`config.mk`:
```
export PLATFORM = ihp-sg13g2
export DESIGN_NAME = opb_register_simulink2ppc_stat
export DESIGN_NICKNAME = d
export VERILOG_FILES = /design/src/rtl/opb_register_simulink2ppc_stat.sv
export SDC_FILE = /design/constraint.sdc
export NUM_CORES = 1
export LEC_CHECK = 0
export BUFFER_PORTS_ARGS = -buffer_cell sg13g2_buf_4
export CORE_UTILIZATION = 35
export DETAILED_ROUTE_END_ITERATION = 8
export PLACE_DENSITY = 0.69
export SYNTH_ARGS = -nofsm -noshare
export SYNTH_HDL_FRONTEND = slang
export SYNTH_SLANG_ARGS = --single-unit
```
`constraint.sdc`:
```
create_clock -name OPB_Clk -period 2.2 [get_ports OPB_Clk]
set_input_delay 0.44 -clock OPB_Clk [delete_from_list [all_inputs] [get_ports OPB_Clk]]
set_output_delay 0.44 -clock OPB_Clk [all_outputs]
set_load 0.005 [all_outputs]
```
`src/rtl/opb_register_simulink2ppc_stat.sv`:
```
// OPB slave exposing a fabric-captured 32-bit word plus a fresh/overrun status word to the PPC.
// Optional build macro SIMULINK2PPC_TIMESTAMP_EN adds a free-running cycle counter latched on capture.
module opb_register_simulink2ppc_stat #(
    parameter logic [31:0] C_BASEADDR   = 32'h01003700,
    parameter logic [31:0] C_HIGHADDR   = 32'h010037FF,
    parameter int          C_OPB_AWIDTH = 32,
    parameter int          C_OPB_DWIDTH = 32,
    parameter              C_FAMILY     = "virtex5"
) (
    input  logic                        OPB_Clk,
    input  logic                        OPB_Rst,
    input  logic [0:C_OPB_AWIDTH-1]     OPB_ABus,
    input  logic [0:C_OPB_DWIDTH/8-1]   OPB_BE,
    input  logic [0:C_OPB_DWIDTH-1]     OPB_DBus,
    input  logic                        OPB_RNW,
    input  logic                        OPB_select,
    input  logic                        OPB_seqAddr,
    output logic [0:C_OPB_DWIDTH-1]     Sl_DBus,
    output logic                        Sl_xferAck,
    output logic                        Sl_errAck,
    output logic                        Sl_retry,
    output logic                        Sl_toutSup,
    input  logic [31:0]                 user_data_in,
    input  logic                        user_valid,
    output logic [1:0]                  dbg_state_o
);

    // Handshake: a transfer is presented by holding OPB_select with a stable address; the slave
    // answers with exactly one Sl_xferAck pulse and then waits for OPB_select to drop.
    typedef enum logic [1:0] {
        IDLE = 2'd0,
        ACK  = 2'd1,
        WAIT = 2'd2
    } state_t;

    state_t      state_q, state_d;
    logic [31:0] rdata_q, rdata_d;
    logic [31:0] data_q;
    logic        fresh_q, fresh_d;
    logic [15:0] ovr_q, ovr_d;
    logic [31:0] ts_word;

    logic        hit;
    logic        start;
    logic [5:0]  word_off;
    logic        data_read;
    logic        ovr_clear;
    logic [31:0] status_word;

    logic unused_inputs;
    assign unused_inputs = ^{OPB_DBus, OPB_seqAddr, (C_FAMILY == "virtex5")};

    assign hit       = OPB_select && (OPB_ABus >= C_BASEADDR) && (OPB_ABus <= C_HIGHADDR);
    assign start     = (state_q == IDLE) && hit;
    assign word_off  = OPB_ABus[24:29];
    assign data_read = start && OPB_RNW && (word_off == 6'd0);
    assign ovr_clear = start && !OPB_RNW && (word_off == 6'd1) && (|OPB_BE);

    assign status_word = {fresh_q, 15'd0, ovr_q};

`ifdef SIMULINK2PPC_TIMESTAMP_EN
    logic [31:0] cnt_q;
    logic [31:0] ts_q;

    always_ff @(posedge OPB_Clk or posedge OPB_Rst) begin
        if (OPB_Rst) begin
            cnt_q <= '0;
            ts_q  <= '0;
        end else begin
            cnt_q <= cnt_q + 32'd1;
            if (user_valid) begin
                ts_q <= cnt_q;
            end
        end
    end

    assign ts_word = ts_q;
`else
    assign ts_word = '0;
`endif

    always_comb begin
        state_d = state_q;
        rdata_d = '0;
        case (state_q)
            IDLE: begin
                if (hit) begin
                    state_d = ACK;
                    if (OPB_RNW) begin
                        case (word_off)
                            6'd0:    rdata_d = data_q;
                            6'd1:    rdata_d = status_word;
                            6'd2:    rdata_d = ts_word;
                            default: rdata_d = '0;
                        endcase
                    end
                end
            end
            ACK:     state_d = WAIT;
            WAIT:    if (!OPB_select) state_d = IDLE;
            default: state_d = IDLE;
        endcase
    end

    // A capture on the same edge as a DATA read keeps fresh set; the clear only applies otherwise.
    always_comb begin
        fresh_d = fresh_q;
        ovr_d   = ovr_q;
        if (user_valid) begin
            fresh_d = 1'b1;
        end else if (data_read) begin
            fresh_d = 1'b0;
        end
        if (ovr_clear) begin
            ovr_d = '0;
        end else if (user_valid && fresh_q && !data_read && (ovr_q != 16'hFFFF)) begin
            ovr_d = ovr_q + 16'd1;
        end
    end

    always_ff @(posedge OPB_Clk or posedge OPB_Rst) begin
        if (OPB_Rst) begin
            state_q <= IDLE;
            rdata_q <= '0;
            data_q  <= '0;
            fresh_q <= 1'b0;
            ovr_q   <= '0;
        end else begin
            state_q <= state_d;
            rdata_q <= rdata_d;
            fresh_q <= fresh_d;
            ovr_q   <= ovr_d;
            if (user_valid) begin
                data_q <= user_data_in;
            end
        end
    end

    // Vector assignment maps rdata_q[31] onto bus bit 0 (big-endian MSB-first).
    assign Sl_DBus     = rdata_q;
    assign Sl_xferAck  = (state_q == ACK);
    assign Sl_errAck   = 1'b0;
    assign Sl_retry    = 1'b0;
    assign Sl_toutSup  = 1'b0;
    assign dbg_state_o = state_q;

endmodule
```
==> summary.txt <==
Run status
  – Run status: finished, violations left
  – Failing checks: fanout limit

Setup path
  – Reg-to-reg slack, setup: 730 ps
  – Critical path required time: 2420 ps
  – Setup crit end kind: flip-flop
  – CP max FO: 8
  – Reg2Reg Launch Point: dbg_state_o[1]
  – FF-to-FF path depth: 6
  – Crit path arrival time: 1780 ps
  – Kind of critical path: in2reg
  – Reg2reg end: ovr_q[9]
  – Worst setup SP type: input port
  – Crit path launch: OPB_ABus[26]
  – Crit path to: ovr_q[9]

Timing
  – RSZ-0062 raised after global routing: no
  – Clock skew: 3.722 ps
  – Final setup viols: 0
  – Pins over their fanout limit: 1
  – Setup TNS: 0 ps
  – Hold Fails Final Rpt: 0
  – Final Max Tran Viols: 0
  – Slew @ Worst Pin: 343.5 ps
  – Slew headroom: 0.8630
  – Min Tclk post-route: 1568 ps
  – Final Cycle Share: 0.7126
  – F_max: 0.6379 GHz

Min path
  – Hold Crit Class: in2reg

Power
  – Clk pwr share: 0.278
  – Sw frac: 0.1619
  – Sw power: 0.0005592 W
  – Power Density: 393.5 mW/mm2
  – Peak VDD IR: 4830 uV
  – Sequential share of power: 0.641
  – Comb pwr share: 0.081
  – LEAKAGE: 683.3 nW
  – Pint: 0.002894 W

GRT
  – Initial antenna violation count: 0
  – Total gr overflow: 0
  – First-pass GRT wire length: 20450 um
  – Largest net degree at the start of global routing: 17
  – GRT Overall Usage: 0.06059
  – Vias in the first global route: 2998

Drt
  – Post-route ant nets: 0
  – WL Metal4: 147 um
  – WL Metal2: 7096 um
  – DRT iter0 DRCs: 100
  – DR DRC count: 0
  – Routed WL per cell: 26.74 um
  – Routed vias/inst: 5.674
  – Total number of vias: 2746
  – Metal3 wire length: 5701 um
  – Final WL: 12940 um
  – Pre-Repair DR Iteration Count: 4

Yosys
  – Top-count cell post-synth: dfrbpq_1
  – Mapped Cells: 329
  – Post-synth cell types: 31
  – Flops & latches, synth: 83
  – Top cells by count, synth: 83 x dfrbpq_1, 34 x mux2_1, 25 x nor2b_1
  – Sequential area share after synthesis: 0.6072
  – Post-Syn Area: 0.006697 mm2
  – Mean Syn Cell Area: 20.36 um2
  – Top FF cell, synth: dfrbpq_1
  – Largest cells by area after synthesis: dfrbpq_1 61%, mux2_1 9.2%, nor2b_1 3.4%, a21oi_1 3.1%, nand4_1 2.9%
  – Ys Warns: 1
  – Yosys top cell area share: 0.6072
  – Post-synth top area cell: dfrbpq_1

Clock tree
  – Clk root buf: buf_4
  – Clk Latency, worst-skew pair: 330 ps
  – Cts hold-fix bufs: 0
  – CTS resizes: 0
  – Clock Pin Slew Worst Setup and Hold Paths: 40 ps
  – Clock Path Buffers: 2
  – Htree depth: 4
  – CTS tree: built
  – Total clock sinks: 83
  – Post-CTS Setup Bufs: 0
  – Number of CTS-inserted buffers: 17

Layout
  – # diodes: 0
  – P&R area growth vs syn: 31.05%
  – Share of layout cells above drive strength 1: 0.2665
  – Post-route cell area: 0.008776 mm2
  – Fin nets: 579

Place
  – PortBufs: 105
  – Routability congestion estimate: 0.6137
  – Placed Instance Area: 0.008314 mm2
  – DP Wirelength: 10450 um

Floorplanning
  – Die W: 173.3 um
  – Initial core utilization: 0.3572
  – Die area: 0.03004 mm2
  – Die height: 173.3 um
  – Well Taps: 0
  – Core ar.: 0.01875 mm2
  – Num rows: 36
  – Ports: 144

Run
  – Max cap viols: 0
metrics by stage:
stage                       util  worst slack [ps]  power (W)  instances  hold WS, ps
after floorplan                -             114.1   0.002396        331        254.1
after global placement    0.4435             321.5   0.002503        454        263.2
after detailed placement  0.4435             259.3   0.002514        454        266.7
after CTS                 0.4682             611.2   0.003480        484        258.8
after global routing      0.4682             503.2   0.003589        484        245.8
final                     0.4682             632.3   0.003454        484        269.6
cell type report:
type	count	area, um2
flip-flops and latches	83	4066
tie cells	3	21.77
clock inverters	13	70.76
fillers	1085	9970
clock buffers	17	391.9
inverters	16	87.09
multi-input cells	208	2328
repair buffers	144	1811
cell usage in the layout, fill, tap and decap left out, drive strengths merged, types with 4 or more instances in the layout:
cell type	Yosys	layout
buf	21	161
nor3	8	8
nand4	18	18
nand2b	10	10
nor2b	25	25
nand2	8	8
and2	20	20
nor4	11	11
dfrbpq	83	83
a221oi	8	8
nor2	22	22
and4	4	4
mux2	34	34
nand3	4	4
inv	16	29
a21oi	23	23
flip-flops by register name (all words and copies together) (netlist names):
signal / flops
data_q: 32
Sl_DBus: 32
dbg_state_o: 2
ovr_q: 16
fresh_q: 1
power by group through the flow:
| stage | Sequential, W | Clock [W] | Combinational (W) |
|---|---|---|---|
| 2_1_floorplan | 0.00222 | 0 | 0.000178 |
| 4_1_cts | 0.00221 | 0.000983 | 0.000281 |
| 3_3_place_gp | 0.00223 | 0 | 0.000271 |
| 6_report | 0.00221 | 0.000961 | 0.000280 |
| 3_5_place_dp | 0.00223 | 0 | 0.000280 |
| 5_1_grt | 0.00223 | 0.00105 | 0.000310 |
cells by family (layout without fill, tap and decap cells):
logic type / count (synthesis) / after routing / synth area share
simple gates: 138 / 138 / 0.1991
flops: 83 / 83 / 0.6072
buf+inv: 37 / 190 / 0.04416
compound gates: 36 / 36 / 0.05635
mux: 34 / 34 / 0.09212
other cells: 1 / 3 / 0.001084
critical path, stage by stage:
cell and delay [ps]:
buf_4 60, or4_1 250, nor4_1 190, nand4_1 360, buf_1 210, a221oi_1 180, nand2b_1 100
worst min-delay path by stage:
stage | startpoint | slack [ps] | cells past startpoint | to
after global routing | user_data_in[28] | 250 | 3 | data_q[28]
after floorplan | data_q[21] | 250 | 1 | Sl_DBus[10]
after CTS | user_data_in[28] | 260 | 3 | data_q[28]
after detailed placement | data_q[21] | 270 | 1 | Sl_DBus[10]
after global placement | data_q[22] | 260 | 1 | Sl_DBus[9]
final | user_data_in[30] | 270 | 3 | data_q[30]
metal layers:
layer / track usage / up-vias / part of all wire
Metal2: 0.1567 / 1210 / 0.55
Metal4: 0 / 0 / 0.011
Metal1: - / 1508 / -
Metal3: 0.09305 / 28 / 0.44
Metal5: 0 / - / 0
(Power assumes the default switching activity.)
